--- config.mk ---
export PLATFORM = asap7
export DESIGN_NAME = baud_tick_gen
export DESIGN_NICKNAME = d
export VERILOG_FILES = /design/src/rtl/baud_tick_gen.sv
export SDC_FILE = /design/constraint.sdc
export NUM_CORES = 1
export LEC_CHECK = 0
export ABC_AREA = 1
export BUFFER_PORTS_ARGS = -buffer_cell BUFx2_ASAP7_75t_R
export CAP_MARGIN = 20
export CORE_ASPECT_RATIO = 0.9
export CORE_MARGIN = 1
export CORE_UTILIZATION = 62
export CORNER = WC
export CTS_BUF_LIST = BUFx8_ASAP7_75t_R
export DETAILED_ROUTE_END_ITERATION = 6
export PLACE_DENSITY = 0.84
export SETUP_SLACK_MARGIN = 2.0
export SYNTH_ARGS = -nofsm -noshare
export SYNTH_HDL_FRONTEND = slang
export SYNTH_SLANG_ARGS = --single-unit
--- constraint.sdc ---
# times in ps, capacitances in fF
create_clock -name clk_i -period 640 [get_ports clk_i]
set_input_delay 32 -clock clk_i [delete_from_list [all_inputs] [get_ports clk_i]]
set_output_delay 32 -clock clk_i [all_outputs]
set_load 0.5 [all_outputs]
--- src/rtl/baud_tick_gen.sv ---
`default_nettype none
// ============================================================================
// Module   : baud_tick_gen
// Brief    : Run-time programmable UART baud tick generator. Emits one-cycle
//            rx oversample and tx bit strobes in the clk domain. Defining
//            BAUD_FRAC_EN adds a fractional-divisor accumulator.
// Revision : 1.0 - initial release
// ============================================================================
module baud_tick_gen #(
    parameter int unsigned CLK_HZ     = 100000000,
    parameter int unsigned BAUD       = 9600,
    parameter int unsigned OVERSAMPLE = 8,
    parameter int unsigned DIV_W      = 16,
    parameter int unsigned FRAC_W     = 4
) (
    input  logic                          clk_i,
    input  logic                          rst_ni,
    input  logic                          en_i,
    input  logic                          cfg_valid_i,
    output logic                          cfg_ready_o,
    input  logic [DIV_W-1:0]              cfg_div_i,
    input  logic [FRAC_W-1:0]             cfg_frac_i,
    output logic                          cfg_err_o,
    output logic                          rx_tick_o,
    output logic                          tx_tick_o,
    output logic [$clog2(OVERSAMPLE)-1:0] tx_phase_o
);

    localparam int unsigned PHASE_W = $clog2(OVERSAMPLE);
    localparam logic [63:0] c_baud_os = 64'(BAUD) * 64'(OVERSAMPLE);
    localparam logic [DIV_W-1:0] c_div_rst = DIV_W'(64'(CLK_HZ) / c_baud_os);
    localparam logic [PHASE_W-1:0] c_phase_last = PHASE_W'(OVERSAMPLE - 1);

    logic [DIV_W-1:0]   cnt_q, cnt_d;
    logic [DIV_W-1:0]   div_a_q, div_a_d;
    logic [DIV_W-1:0]   div_s_q, div_s_d;
    logic               pend_q, pend_d;
    logic [PHASE_W-1:0] phase_q, phase_d;
    logic               rx_tick_q, rx_tick_d;
    logic               tx_tick_q, tx_tick_d;
    logic               cfg_err_q, cfg_err_d;

    logic               w_xfer;
    logic               w_last;
    logic [DIV_W-1:0]   w_period_m1;

`ifdef BAUD_FRAC_EN
    localparam logic [FRAC_W-1:0] c_frac_rst =
        FRAC_W'((64'(CLK_HZ) << FRAC_W) / c_baud_os);

    logic [FRAC_W-1:0]  acc_q, acc_d;
    logic               carry_q, carry_d;
    logic [FRAC_W-1:0]  frac_a_q, frac_a_d;
    logic [FRAC_W-1:0]  frac_s_q, frac_s_d;
    logic [FRAC_W:0]    w_acc_sum;
    logic               w_carry_eff;

    // A carry on an all-ones divisor would need a period of 2^DIV_W; drop it.
    assign w_carry_eff = carry_q && (div_a_q != {DIV_W{1'b1}});
    assign w_period_m1 = w_carry_eff ? div_a_q : (div_a_q - 1'b1);
    assign w_acc_sum   = {1'b0, acc_q} + {1'b0, frac_a_q};
`else
    logic w_unused_frac;

    assign w_unused_frac = ^cfg_frac_i;
    assign w_period_m1   = div_a_q - 1'b1;
`endif

    assign w_xfer = cfg_valid_i && !pend_q;
    assign w_last = (cnt_q == w_period_m1);

    always_comb begin
        cnt_d     = cnt_q;
        div_a_d   = div_a_q;
        div_s_d   = div_s_q;
        pend_d    = pend_q;
        phase_d   = phase_q;
        rx_tick_d = 1'b0;
        tx_tick_d = 1'b0;
        cfg_err_d = 1'b0;
`ifdef BAUD_FRAC_EN
        acc_d     = acc_q;
        carry_d   = carry_q;
        frac_a_d  = frac_a_q;
        frac_s_d  = frac_s_q;
`endif

        if (w_xfer) begin
            if (cfg_div_i >= DIV_W'(2)) begin
                div_s_d = cfg_div_i;
                pend_d  = 1'b1;
`ifdef BAUD_FRAC_EN
                frac_s_d = cfg_frac_i;
`endif
            end else begin
                cfg_err_d = 1'b1;
            end
        end

        if (!en_i) begin
            cnt_d   = '0;
            phase_d = '0;
`ifdef BAUD_FRAC_EN
            acc_d   = '0;
            carry_d = 1'b0;
`endif
            if (pend_q) begin
                div_a_d = div_s_q;
                pend_d  = 1'b0;
`ifdef BAUD_FRAC_EN
                frac_a_d = frac_s_q;
`endif
            end
        end else if (w_last) begin
            cnt_d     = '0;
            rx_tick_d = 1'b1;
            tx_tick_d = (phase_q == c_phase_last);
            phase_d   = phase_q + 1'b1;
`ifdef BAUD_FRAC_EN
            {carry_d, acc_d} = w_acc_sum;
`endif
            // New divisor takes effect on a boundary; phase keeps running.
            if (pend_q) begin
                div_a_d = div_s_q;
                pend_d  = 1'b0;
`ifdef BAUD_FRAC_EN
                frac_a_d = frac_s_q;
                acc_d    = '0;
                carry_d  = 1'b0;
`endif
            end
        end else begin
            cnt_d = cnt_q + 1'b1;
        end
    end

    always_ff @(posedge clk_i) begin
        if (!rst_ni) begin
            cnt_q     <= '0;
            div_a_q   <= c_div_rst;
            div_s_q   <= c_div_rst;
            pend_q    <= 1'b0;
            phase_q   <= '0;
            rx_tick_q <= 1'b0;
            tx_tick_q <= 1'b0;
            cfg_err_q <= 1'b0;
`ifdef BAUD_FRAC_EN
            acc_q     <= '0;
            carry_q   <= 1'b0;
            frac_a_q  <= c_frac_rst;
            frac_s_q  <= c_frac_rst;
`endif
        end else begin
            cnt_q     <= cnt_d;
            div_a_q   <= div_a_d;
            div_s_q   <= div_s_d;
            pend_q    <= pend_d;
            phase_q   <= phase_d;
            rx_tick_q <= rx_tick_d;
            tx_tick_q <= tx_tick_d;
            cfg_err_q <= cfg_err_d;
`ifdef BAUD_FRAC_EN
            acc_q     <= acc_d;
            carry_q   <= carry_d;
            frac_a_q  <= frac_a_d;
            frac_s_q  <= frac_s_d;
`endif
        end
    end

    assign cfg_ready_o = !pend_q;
    assign cfg_err_o   = cfg_err_q;
    assign rx_tick_o   = rx_tick_q;
    assign tx_tick_o   = tx_tick_q;
    assign tx_phase_o  = phase_q;

endmodule
`default_nettype wire

# After elaboration in Yosys (flattened, before gate mapping)
# Cells that the tools add are included.
[word_totals]
ff_bits = 55
in_bits = 24
[op_classes]
add_sub_neg = 3
magnitude_cmp = 1
n_eq_ne = 3
n_mux = 10
bitwise_logic = 2
reduce_logical = 7
[op_table]
columns = ["operator", "n"]
rows = [
  ["$mux 16", 3],
  ["$add 16x1->16 const B", 1],
  ["$eq 16x16->1", 1],
  ["$ge 16x2->1 const B", 1],
  ["$sub 16x1->16 const B", 1],
  ["$mux 1", 7],
  ["$reduce_and 2->1", 3],
  ["$add 3x1->3 const B", 1],
  ["$eq 3x3->1 const B", 1],
  ["$reduce_and 3->1", 1],
  ["$reduce_or 3->1", 1],
  ["$ne 2x1->1 const B", 1],
  ["$not 1->1", 2],
  ["$logic_and 1x1->1", 1],
  ["$logic_not 1->1", 1],
]

# Longest topological paths before layout
# Gate-level depths: netlist of the first run.
[logic_depth]
ltp_word = 6
ltp_mapped = 14
depth_no_buf = 12

# Least setup slack after synthesis of the first run
# OpenSTA, ideal clock, no wires.
[synth_path]
path_type = "register to register"
from = "reg div_a_q[4]"
to = "reg div_a_q[0]"
setup_ps = 29.9
arrival_time_ps = 550.3
slack_ps = 59.9
stages_incl_launch_ff = 13
synth_period_minus_slack_ps = 580.1
cell_sequence = "DFFHQNx1 > NAND2x1 > NOR2x1 > NAND2x2 > NOR2x2 > AOI21x1 > NAND2x1 > AOI22x1 > NAND3x1 > AOI21x1 > BUFx12f > NAND2x1 > AOI21x1"
[synth_between]
elab_chain_cells = 3
[synth_lines]
columns = ["element", "line_no", "source"]
rows = [
  ["start: declaration", "35", "logic [DIV_W-1:0] div_a_q, div_a_d;"],
  ["start signal: assignment", "140", "div_a_q <= c_div_rst;"],
  ["start signal: assignment", "155", "div_a_q <= div_a_d;"],
  ["$sub 16x1->16", "66", "assign w_period_m1 = div_a_q - 1'b1;"],
  ["$eq 16x16->1", "70", "assign w_last = (cnt_q == w_period_m1);"],
  ["$ne 2x1->1 (no source line)", "--", ""],
]
# No other way between the ends.
# A chain may end at the register's enable or synchronous reset.

# Worst setup path in the final report of the first run
[layout_path]
from = "reg div_a_q[6]"
to = "reg div_a_q[9]"
# Same word-level chain as after synthesis.

==> summary.txt, run 1 <==
Synthesis
  • Count leader, synth: INVx1
  • Flops & latches, synth: 55
  • Syn_nets: 456
  • Cell taking the most area after synthesis: DFFHQNx1
  • Count of cell types in the netlist: 30
  • Area contributors post-synth: DFFHQNx1 30%, AOI21x1 8.4%, NAND2x1 8.1%, NOR2x1 8.1%, OAI21x1 7.3%
  • Post-synth top cells: 70 x INVx1, 55 x DFFHQNx1, 50 x NAND2x1, 50 x NOR2x1, 39 x AOI21x1
  • Post-synth top area share: 29.6%
  • Post-Syn Instances: 432
  • Synthesis Warnings: 1
  • Mapped cell area: 54.1 µm²
  • Seq/Total Area, Yosys: 29.6%
  • Ys async rst share: 0%
  • Post-synth top flop: DFFHQNx1
  • Mean Syn Cell Area: 0.125 µm²

Layout
  • Area Growth Syn to Fin: 9.81%
  • Ant diodes: 0
  • Nets: 496
  • Fraction of layout cells with a size suffix above 1: 23.9%

Power and ir drop
  • Worst vdd ir: 0.00134 V
  • Pleak: 685 nW
  • Total Power: 0.170 mW
  • PwrDens: 2850 nW/µm²

Clock network
  • CTS tree: done
  • Post-CTS setup buffers: 0
  • CTS clk-pin slew, worst paths: 32 ps
  • H-tree levels: 2
  • CTS root buf: BUFx8
  • CTS max path bufs: 2
  • TritonCTS Sinks: 55
  • Cts bufs inserted: 5
  • Later-pin clock latency in the skew report: 73 ps
  • Post_cts resized: 0

Worst hold path
  • HP Class: input port to flip-flop
  • Hold EP: cfg_err_o
  • Worst hold start: cfg_valid_i
  • Worst hold path depth: 3

Setup path
  • Internal reg-to-reg setup slack: 36 ps
  • Arr. time, crit path: 652 ps
  • Crit path kind: flip-flop to flip-flop
  • Worst-path maximum fanout: 16
  • Worst Setup Start Kind: flip-flop
  • CP Capture Type: flip-flop
  • Worst EP required: 688 ps
  • Reg2reg path depth: 12
  • Reg2reg start: div_a_q[6]
  • Worst r2r dst: div_a_q[9]

Floorplanning
  • Die height: 10.9 µm
  • Top Ports: 31
  • Die area: 129 µm²
  • Die width: 11.8 µm
  • Starting Density: 64.1%
  • Core area: 84.4 µm²
  • Row count: 32

Global route
  • Total gr overflow: 0
  • Number of global-route vias before repair: 3288
  • First-pass GRT wire length: 1370 µm
  • Pin count of the biggest net entering global routing: 21
  • GRT Overall Usage: 8.00%

Timing
  • Final Critical Period: 604 ps
  • FMAX: 1660 MHz
  • Slew HR: 45.6%
  • Setup TNS: 0 ps
  • Slew @ Worst Pin: 174 ps
  • Slew Viols, Final: 0
  • RSZ-0062 raised after global routing: false
  • Count of final setup violators: 0
  • Fin. Hold Viols: 0
  • Clk_skew: 4.54 ps
  • Tcrit/Tclk final: 94.4%
  • Worst hold margin: 12.8 ps

Routing
  • Via count: 3267
  • Routed length per instance: 1.46 µm
  • Via density: 6.08
  • Initial DRC Count: 42
  • # DRC: 0
  • M3 WL: 398 µm
  • Post-Route WL: 782 µm
  • M2 Wirelength: 320 µm
  • M4 WL post-DR: 53 µm
  • TritonRoute pass-1 iters: 3
  • Top layer in use: M5
  • Final ANT Viol Nets: 0

Job
  • Max Cap Viol: 0

Outcome
  • Outcome: finished clean

Place
  • Routability Congestion: 0.537
  • IO Port Bufs: 26
  • DP HPWL: 642 µm
## power breakdown
part | internal (mW) | switching (mW)
sequential | 0.0839 | 0.00264
combinational | 0.0114 | 0.0175
clock | 0.0237 | 0.0297
## sequential cells by signal (all words and copies together) (netlist names)
| name | cells |
|---|---|
| pend_q | 1 |
| div_s_q | 16 |
| rx_tick_o | 1 |
| div_a_q | 16 |
| cnt_q | 16 |
| cfg_err_o | 1 |
| tx_tick_o | 1 |
| tx_phase_o | 3 |
## worst max-delay path by stage
stage / slack [ps] / startpoint / depth (start not counted) / endpoint
2_1_floorplan: 60 / div_a_q[4] / 12 / div_a_q[0]
3_3_place_gp: 54 / div_a_q[6] / 12 / div_a_q[2]
3_5_place_dp: 37 / div_a_q[6] / 12 / div_a_q[1]
4_1_cts: 34 / div_a_q[6] / 12 / div_a_q[15]
5_1_grt: 11 / div_a_q[6] / 12 / div_a_q[8]
6_report: 36 / div_a_q[6] / 12 / div_a_q[9]
## routing by layer
| layer | global-route usage (%) | up-vias |
|---|---|---|
| M3 | 16.5 | 83 |
| M2 | 17.8 | 1739 |
| M7 | 0 | - |
| M1 | - | 1437 |
| M5 | 1.81 | 0 |
| M6 | 0 | 0 |
| M4 | 2.69 | 8 |
## worst max-delay path, stage by stage (launching register included)
cell and delay [ps]:
DFFHQNx1 105, NAND2x1 55, NOR2x1 66, NAND2x2 60, NOR2x2 35, AOI21x1 24, NAND2x1 25, AOI22x1 31
NAND3x1 39, AOI21x1 25, BUFx5 65, NAND2x1 24, AOI21x1 20
## through the flow
step / utilization, % / cells / cell area [µm²] / worst slack (ps)
6_report: 70.3 / 537 / 59.4 / 35.9
5_1_grt: 70.3 / 537 / 59.4 / 10.8
3_3_place_gp: 67.7 / 517 / 57.1 / 54.4
3_5_place_dp: 67.7 / 517 / 57.1 / 37.3
2_1_floorplan: - / 432 / 54.1 / 59.9
4_1_cts: 70.3 / 537 / 59.4 / 34.5
## cells in the final DEF (no fill, tap or decap), types with 2 or more instances in the layout
cell type,instances
INVx1,70
DFFHQNx1,55
NOR2x1,50
NAND2x1,50
BUFx2,44
AOI21x1,39
OAI21x1,34
XOR2x2,22
NOR3x1,20
NAND3x1,17
AND2x2,15
XNOR2x2,8
NAND2x2,7
OR3x1,6
BUFx8,5
AND3x1,4
AO21x1,4
AND4x1,4
BUFx3,3
NOR2x2,2
OR4x1,2
OR5x1,2
OA21x2,2
## cells by family after synthesis
group	after synthesis	synth area share [%]
AND/OR/NAND/NOR	180	35.3
flip-flops	55	29.6
AO/OA/AOI/OAI	81	17.3
XOR/XNOR	31	9.22
buffers and inverters	85	8.49
## what timing repair did
item	in CTS	in global routing
endpoints found under the hold margin	12	0
hold buffers	12	0
endpoints found under the setup margin	0	0
## area by class of cell
type,count,area [µm²]
Timing Repair Buffer,48,3.59
Tap cell,64,1.87
Clock buffer,5,0.875
Fill cell,441,25.0
Sequential cell,55,16.0
Multi-Input combinational cell,292,33.5
Clock inverter,3,0.510
Inverter,70,3.06
Power figures use the tool's default switching activity.
==> run 2, diff against run 1 <==
--- a/config.mk
+++ b/config.mk
@@ -14,6 +14,7 @@
 export CORNER = WC
 export CTS_BUF_LIST = BUFx8_ASAP7_75t_R
 export DETAILED_ROUTE_END_ITERATION = 6
+export GPL_TIMING_DRIVEN = 0
 export PLACE_DENSITY = 0.84
 export SETUP_SLACK_MARGIN = 2.0
 export SYNTH_ARGS = -nofsm -noshare
==> run 2 against run 1 <==
Net effect: combinational power increased by 4%; cell count is 1.3% higher; first-iteration DRC count decreased by 14%; sequential share of layout area decreased by 0.40 points.
==> summary.txt, run 2 (same netlist as run 1, synthesis figures left out) <==
Setup path
  • Crit path kind: flip-flop to flip-flop (unchanged)
  • Crit path largest cell delay: 84 ps (was 105 ps)
  • CP Capture Type: flip-flop (unchanged)
  • Arr. time, crit path: 657 ps (was 652 ps)
  • Worst Setup Start Kind: flip-flop (unchanged)
  • Critical path's slowest cell: DFFHQNx1 (unchanged)
  • Worst EP required: 688 ps (about the same)
  • CP delay by family, top: simple AND/OR/NAND/NOR gates (unchanged)
  • Worst-path maximum fanout: 10 (was 16)
  • Buf+Inv Stages, Crit Path: 2 (was 1)
  • CP Cell Sequence: BUFx6f, NAND2x2, NOR2x2, NAND2x2, OAI21x1, NAND3x1, NOR3x1, NAND3x1, NAND2x1, BUFx3, AOI21x1 (was NAND2x1, NOR2x1, NAND2x2, NOR2x2, AOI21x1, NAND2x1, AOI22x1, NAND3x1, AOI21x1, BUFx5, NAND2x1, AOI21x1)

Routing
  • TritonRoute pass-1 iters: 4 (was 3)
  • Routed length per instance: 1.47 µm (was 1.46 µm)
  • Via count: 3321 (was 3267)
  • Final ANT Viol Nets: 0 (unchanged)
  • Via density: 6.10 (was 6.08)
  • M4 WL post-DR: 57 µm (was 53 µm)
  • M2 Wirelength: 325 µm (was 320 µm)
  • Post-Route WL: 797 µm (was 782 µm)
  • Initial DRC Count: 36 (was 42)
  • M3 WL: 408 µm (was 398 µm)
  • # DRC: 0 (unchanged)

Timing
  • Setup TNS: 0 ps (unchanged)
  • Clk_skew: 4.54 ps (about the same)
  • Slew HR: 66.4% (was 45.6%)
  • Fin. Hold Viols: 0 (unchanged)
  • RSZ-0062 raised after global routing: false (unchanged)
  • FMAX: 1640 MHz (was 1660 MHz)
  • Slew @ Worst Pin: 107 ps (was 174 ps)
  • Final Critical Period: 609 ps (was 604 ps)
  • Slew Viols, Final: 0 (unchanged)
  • Count of final setup violators: 0 (unchanged)
  • Tcrit/Tclk final: 95.2% (was 94.4%)

Clock network
  • CTS clk-pin slew, worst paths: 30 ps (was 32 ps)
  • TritonCTS Sinks: 55 (unchanged)
  • CTS root buf: BUFx8 (unchanged)
  • CTS max path bufs: 2 (unchanged)
  • CTS tree: done (unchanged)
  • Cts bufs inserted: 5 (unchanged)
  • Later-pin clock latency in the skew report: 71 ps (was 73 ps)
  • H-tree levels: 2 (unchanged)

Power and ir drop
  • Pleak: 710 nW (was 685 nW)
  • Worst vdd ir: 0.00121 V (was 0.00134 V)
  • PwrDens: 2760 nW/µm² (was 2850 nW/µm²)

Global route
  • GRT Overall Usage: 8.15% (was 8.00%)
  • Total gr overflow: 0 (unchanged)
  • First-pass GRT wire length: 1410 µm (was 1370 µm)
  • Pin count of the biggest net entering global routing: 18 (was 21)
  • Number of global-route vias before repair: 3273 (was 3288)

Floorplanning
  • Core area: 84.4 µm² (unchanged)
  • Starting Density: 64.1% (unchanged)
  • Die width: 11.8 µm (unchanged)
  • Die height: 10.9 µm (unchanged)
  • Top Ports: 31 (unchanged)
  • Die area: 129 µm² (unchanged)
  • Row count: 32 (unchanged)

Layout
  • Most frequent cells in the layout: 70 x INVx1, 55 x DFFHQNx1, 50 x NAND2x1 (was 70 x INVx1, 55 x DFFHQNx1, 50 x NOR2x1, 50 x NAND2x1, 44 x BUFx2)
  • Nets: 504 (was 496)
  • Fraction of layout cells with a size suffix above 1: 25.2% (was 23.9%)
  • Commonest non-fill, non-tap cell in the layout: INVx1 (unchanged)
  • Area Growth Syn to Fin: 11.5% (was 9.81%)
  • Largest regs: cnt_q x16, div_a_q x16, div_s_q x16 (unchanged)
  • Ant diodes: 0 (unchanged)
  • Util after Layout: 71.4% (was 70.3%)

Outcome
  • Outcome: finished clean (unchanged)

Place
  • Routability Congestion: 0.528 (was 0.537)
  • DP HPWL: 665 µm (was 642 µm)
  • IO Port Bufs: 25 (was 26)

Worst hold path
  • HP Class: input port to flip-flop (unchanged)

Job
  • Max Cap Viol: 0 (unchanged)
## run 2: changes by cell type in the layout (fill, tap and decap cells not counted), sizes merged
cell  before  now
INV       72   71
BUF       53   61
## run 2: path summary, 6_finish.rpt
check                              endpoint        start  depth (start not counted)  slack, ps
worst max-delay path              cnt_q[10]   div_a_q[0]                         11         31
worst max register to register    cnt_q[10]   div_a_q[0]                         11         31
worst min-delay path             div_s_q[0]       rst_ni                          4         16
worst min register to register  div_s_q[11]  div_s_q[11]                          1         77
## run 2: area by class of cell
cell class / count / area, µm²
Multi-Input combinational cell: 292 / 33.5
Clock buffer: 5 / 0.875
Clock inverter: 2 / 0.408
Tap cell: 64 / 1.87
Timing Repair Buffer: 41 / 3.00
Buffer: 15 / 1.53
Inverter: 70 / 3.06
Sequential cell: 55 / 16.0
Fill cell: 417 / 24.1
## run 2: worst register-to-register path: stages, from the launching register on
cell	delay, ps
DFFHQNx1	84
BUFx6f	39
NAND2x2	30
NOR2x2	52
NAND2x2	53
OAI21x1	32
NAND3x1	36
NOR3x1	39
NAND3x1	63
NAND2x1	62
BUFx3	70
AOI21x1	28
## run 2: where the power goes
| group | internal (mW) | switching, mW |
|---|---|---|
| clock network | 0.0225 | 0.0267 |
| registers | 0.0840 | 0.00265 |
| logic | 0.0123 | 0.0179 |
| total | 0.119 | 0.0472 |
## run 2: what timing repair did
action / 4_1_cts / 5_1_grt
hold buffers: 14 / 0
setup buffers: 2 / 0
pin swaps: 1 / 0
resized for setup: 0 / 1
endpoints found under the setup margin: 2 / 20
endpoints found under the hold margin: 12 / 0
## run 2: stage by stage
stage / hold WS, ps / instance area [µm²] / instances / worst slack (ps) / total power, mW
6_report: 16.2 / 60.3 / 544 / 30.6 / 0.167
5_1_grt: 18.3 / 60.3 / 544 / 7.63 / 0.172
4_1_cts: 16.0 / 60.2 / 544 / 13.7 / 0.168
3_5_place_dp: 68.4 / 57.8 / 521 / 6.42 / 0.119
3_3_place_gp: 67.0 / 57.8 / 521 / 10.6 / 0.119
2_1_floorplan: 37.8 / 54.1 / 432 / 59.9 / 0.114
## run 2: metal layers
| layer | global-route usage (%) | share of wire (%) |
|---|---|---|
| M7 | 0 | 0 |
| M4 | 2.75 | 7.2 |
| M5 | 1.08 | 0.63 |
| M2 | 18.5 | 41 |
| M6 | 0 | 0 |
| M3 | 17.0 | 51 |
==> run 3, diff against run 2 <==
--- a/config.mk
+++ b/config.mk
@@ -8,7 +8,7 @@
 export ABC_AREA = 1
 export BUFFER_PORTS_ARGS = -buffer_cell BUFx2_ASAP7_75t_R
 export CAP_MARGIN = 20
-export CORE_ASPECT_RATIO = 0.9
+export CORE_ASPECT_RATIO = 2
 export CORE_MARGIN = 1
 export CORE_UTILIZATION = 62
 export CORNER = WC
==> run 3 against run 2 <==
Net effect: global-route usage up 0.41 points; critical path depth rose by 1; clock power grew 5.5%; register-to-register slack lost 6 ps; hold slack got worse by 0.99 ps; via count is 0.33% lower; wire length rose by 8.2%; first-iteration DRC count is 8.3% higher; clock-buffer cell count did not move; combinational power about the same; critical endpoint is now div_a_q[11].
==> summary.txt, run 3 (same netlist as run 1, synthesis figures left out) <==
Routing
  • M3 WL: 546 µm (was 408 µm)
  • M2 Wirelength: 257 µm (was 325 µm)
  • Initial DRC Count: 39 (was 36)
  • Post-Route WL: 862 µm (was 797 µm)
  • Final ANT Viol Nets: 0 (unchanged)
  • TritonRoute pass-1 iters: 4 (unchanged)
  • Via count: 3310 (was 3321)
  • Routed length per instance: 1.49 µm (was 1.47 µm)
  • M4 WL post-DR: 33 µm (was 57 µm)
  • Via density: 5.74 (was 6.10)
  • # DRC: 0 (unchanged)

Layout
  • Final Instance Area: 61.1 µm² (was 60.3 µm²)
  • Ant diodes: 0 (unchanged)
  • Nets: 504 (unchanged)
  • Area Growth Syn to Fin: 13.0% (was 11.5%)
  • Largest regs: cnt_q x16, div_a_q x16, div_s_q x16 (unchanged)
  • Commonest non-fill, non-tap cell in the layout: INVx1 (unchanged)
  • Fraction of layout cells with a size suffix above 1: 25.4% (was 25.2%)
  • Most frequent cells in the layout: 70 x INVx1, 55 x DFFHQNx1, 50 x NAND2x1 (unchanged)
  • # fillers: 425 (was 417)
  • Layout Cells excl Fill: 577 (was 544)

Job
  • Max Cap Viol: 0 (unchanged)

Timing
  • Slew HR: 62.6% (was 66.4%)
  • Final Critical Period: 616 ps (was 609 ps)
  • Clk_skew: 4.64 ps (was 4.54 ps)
  • Tcrit/Tclk final: 96.2% (was 95.2%)
  • Count of final setup violators: 0 (unchanged)
  • Slew @ Worst Pin: 120 ps (was 107 ps)
  • Fin. Hold Viols: 0 (unchanged)
  • Setup TNS: 0 ps (unchanged)
  • RSZ-0062 raised after global routing: false (unchanged)
  • Slew Viols, Final: 0 (unchanged)
  • FMAX: 1620 MHz (was 1640 MHz)

Floorplanning
  • Die area: 131 µm² (was 129 µm²)
  • Starting Density: 63.9% (was 64.1%)
  • Row count: 48 (was 32)
  • Core area: 84.7 µm² (was 84.4 µm²)
  • Die width: 8.60 µm (was 11.8 µm)
  • Top Ports: 31 (unchanged)
  • Die height: 15.2 µm (was 10.9 µm)

Place
  • DP HPWL: 725 µm (was 665 µm)
  • IO Port Bufs: 25 (unchanged)
  • Placed cells: 553 (was 521)
  • Routability Congestion: 0.558 (was 0.528)
  • Placed cell areas: 58.7 µm² (was 57.8 µm²)

Setup path
  • Crit path kind: flip-flop to flip-flop (unchanged)
  • Critical path's slowest cell: DFFHQNx1 (unchanged)
  • Worst EP required: 689 ps (was 688 ps)
  • Internal reg-to-reg setup slack: 24 ps (was 31 ps)
  • Critical Path Most Common Cell: NAND2x1
  • Worst-path maximum fanout: 10 (unchanged)
  • Buf+Inv Stages, Crit Path: 1 (was 2)
  • CP Capture Type: flip-flop (unchanged)
  • Worst Setup Start Kind: flip-flop (unchanged)
  • Arr. time, crit path: 664 ps (was 657 ps)
  • CP Cell Sequence: NAND2x1, NOR2x2, NAND2x2, NOR3x1, OAI21x1, NAND2x1, NAND2x1, NOR2x1, AOI21x1, BUFx4f, OAI21x1, AOI21x1 (was BUFx6f, NAND2x2, NOR2x2, NAND2x2, OAI21x1, NAND3x1, NOR3x1, NAND3x1, NAND2x1, BUFx3, AOI21x1)
  • CP delay by family, top: simple AND/OR/NAND/NOR gates (unchanged)
  • Crit path largest cell delay: 112 ps (was 84 ps)

Power and ir drop
  • Pleak: 712 nW (was 710 nW)
  • Worst vdd ir: 0.00143 V (was 0.00121 V)
  • Clock group share of total power: 30.7% (was 29.6%)
  • Switching Share: 29.2% (was 28.3%)
  • Cell internal pwr: 0.119 mW (about the same)
  • Share of power burned in registers: 51.1% (was 52.0%)
  • PwrDens: 2770 nW/µm² (was 2760 nW/µm²)
  • Comb power frac: 18.3% (was 18.4%)
  • Psw: 0.0495 mW (was 0.0472 mW)

Clock network
  • CTS max path bufs: 2 (unchanged)
  • Later-pin clock latency in the skew report: 72 ps (was 71 ps)
  • Cts bufs inserted: 5 (unchanged)
  • TritonCTS Sinks: 55 (unchanged)
  • CTS clk-pin slew, worst paths: 31 ps (was 30 ps)
  • H-tree levels: 2 (unchanged)
  • CTS root buf: BUFx8 (unchanged)
  • CTS tree: done (unchanged)

Global route
  • Total gr overflow: 0 (unchanged)
  • First-pass GRT wire length: 1440 µm (was 1410 µm)
  • GRT Overall Usage: 8.55% (was 8.15%)
  • Pin count of the biggest net entering global routing: 19 (was 18)
  • Number of global-route vias before repair: 3332 (was 3273)

Outcome
  • Outcome: finished clean (unchanged)

Worst hold path
  • HP Class: input port to flip-flop (unchanged)
==> run 3: changes by cell type in the layout (fill, tap and decap cells not counted), sizes merged <==
cell,previous run,this run
INV,71,73
CKINVDC,1,0
==> run 3: worst paths after layout <==
check                   start          end  cells after the start
setup / recovery   div_a_q[4]  div_a_q[11]                     12
setup reg to reg   div_a_q[4]  div_a_q[11]                     12
hold / removal         rst_ni   div_s_q[0]                      4
hold reg to reg   div_s_q[14]  div_s_q[14]                      1
==> run 3: power by group through the flow <==
stage                     Combinational [mW]  Sequential [mW]  Clock, mW
after floorplan                       0.0251           0.0894          0
after global placement                0.0293           0.0896          0
after detailed placement              0.0297           0.0897          0
after CTS                             0.0311           0.0867     0.0525
after global routing                  0.0325           0.0869     0.0542
final                                 0.0310           0.0867     0.0520
==> run 3: area by class of cell <==
type	instances	area (µm²)	area share [%]
plain buffers	15	1.56	2.55
flip-flops and latches	55	16.0	26.2
inverters	70	3.06	5.01
clock buffers	5	0.875	1.43
multi-input cells	292	33.5	54.8
clock inverters	3	0.292	0.477
repair buffers	41	3.00	4.91
well taps	96	2.80	4.58
==> run 3: routing by layer <==
layer,track usage (%),part of all wire [%]
M2,13.1,30
M3,22.9,63
M4,1.85,3.8
M5,2.59,2.8
M6,0,0
M7,0,0
==> run 3: metrics by stage <==
step	power, mW	hold WS, ps	util (%)	setup WS [ps]
after floorplan	0.114	37.8	-	59.9
after global placement	0.119	67.5	69.3	-6.62
after detailed placement	0.119	68.5	69.3	-11.6
after CTS	0.170	14.9	72.2	15.5
after global routing	0.174	15.8	72.2	3.49
final	0.170	15.2	72.2	24.3
==> run 3: worst register-to-register path, delay by kind of cell (launching register included) <==
kind / cells / stage delay (ps)
AOI/OAI and AO/OA: 4 / 140
DFF: 1 / 112
buffers and inverters: 1 / 67
and+or+nand+nor: 7 / 275
==> run 3: repair_timing <==
| item | 4_1_cts | 5_1_grt |
|---|---|---|
| pin swaps | 1 | 0 |
| endpoints found under the setup margin | 14 | 9 |
| hold buffers | 14 | 0 |
| setup buffers | 2 | 0 |
| hold endpoints to repair | 12 | 0 |
| gates resized for setup | 1 | 1 |
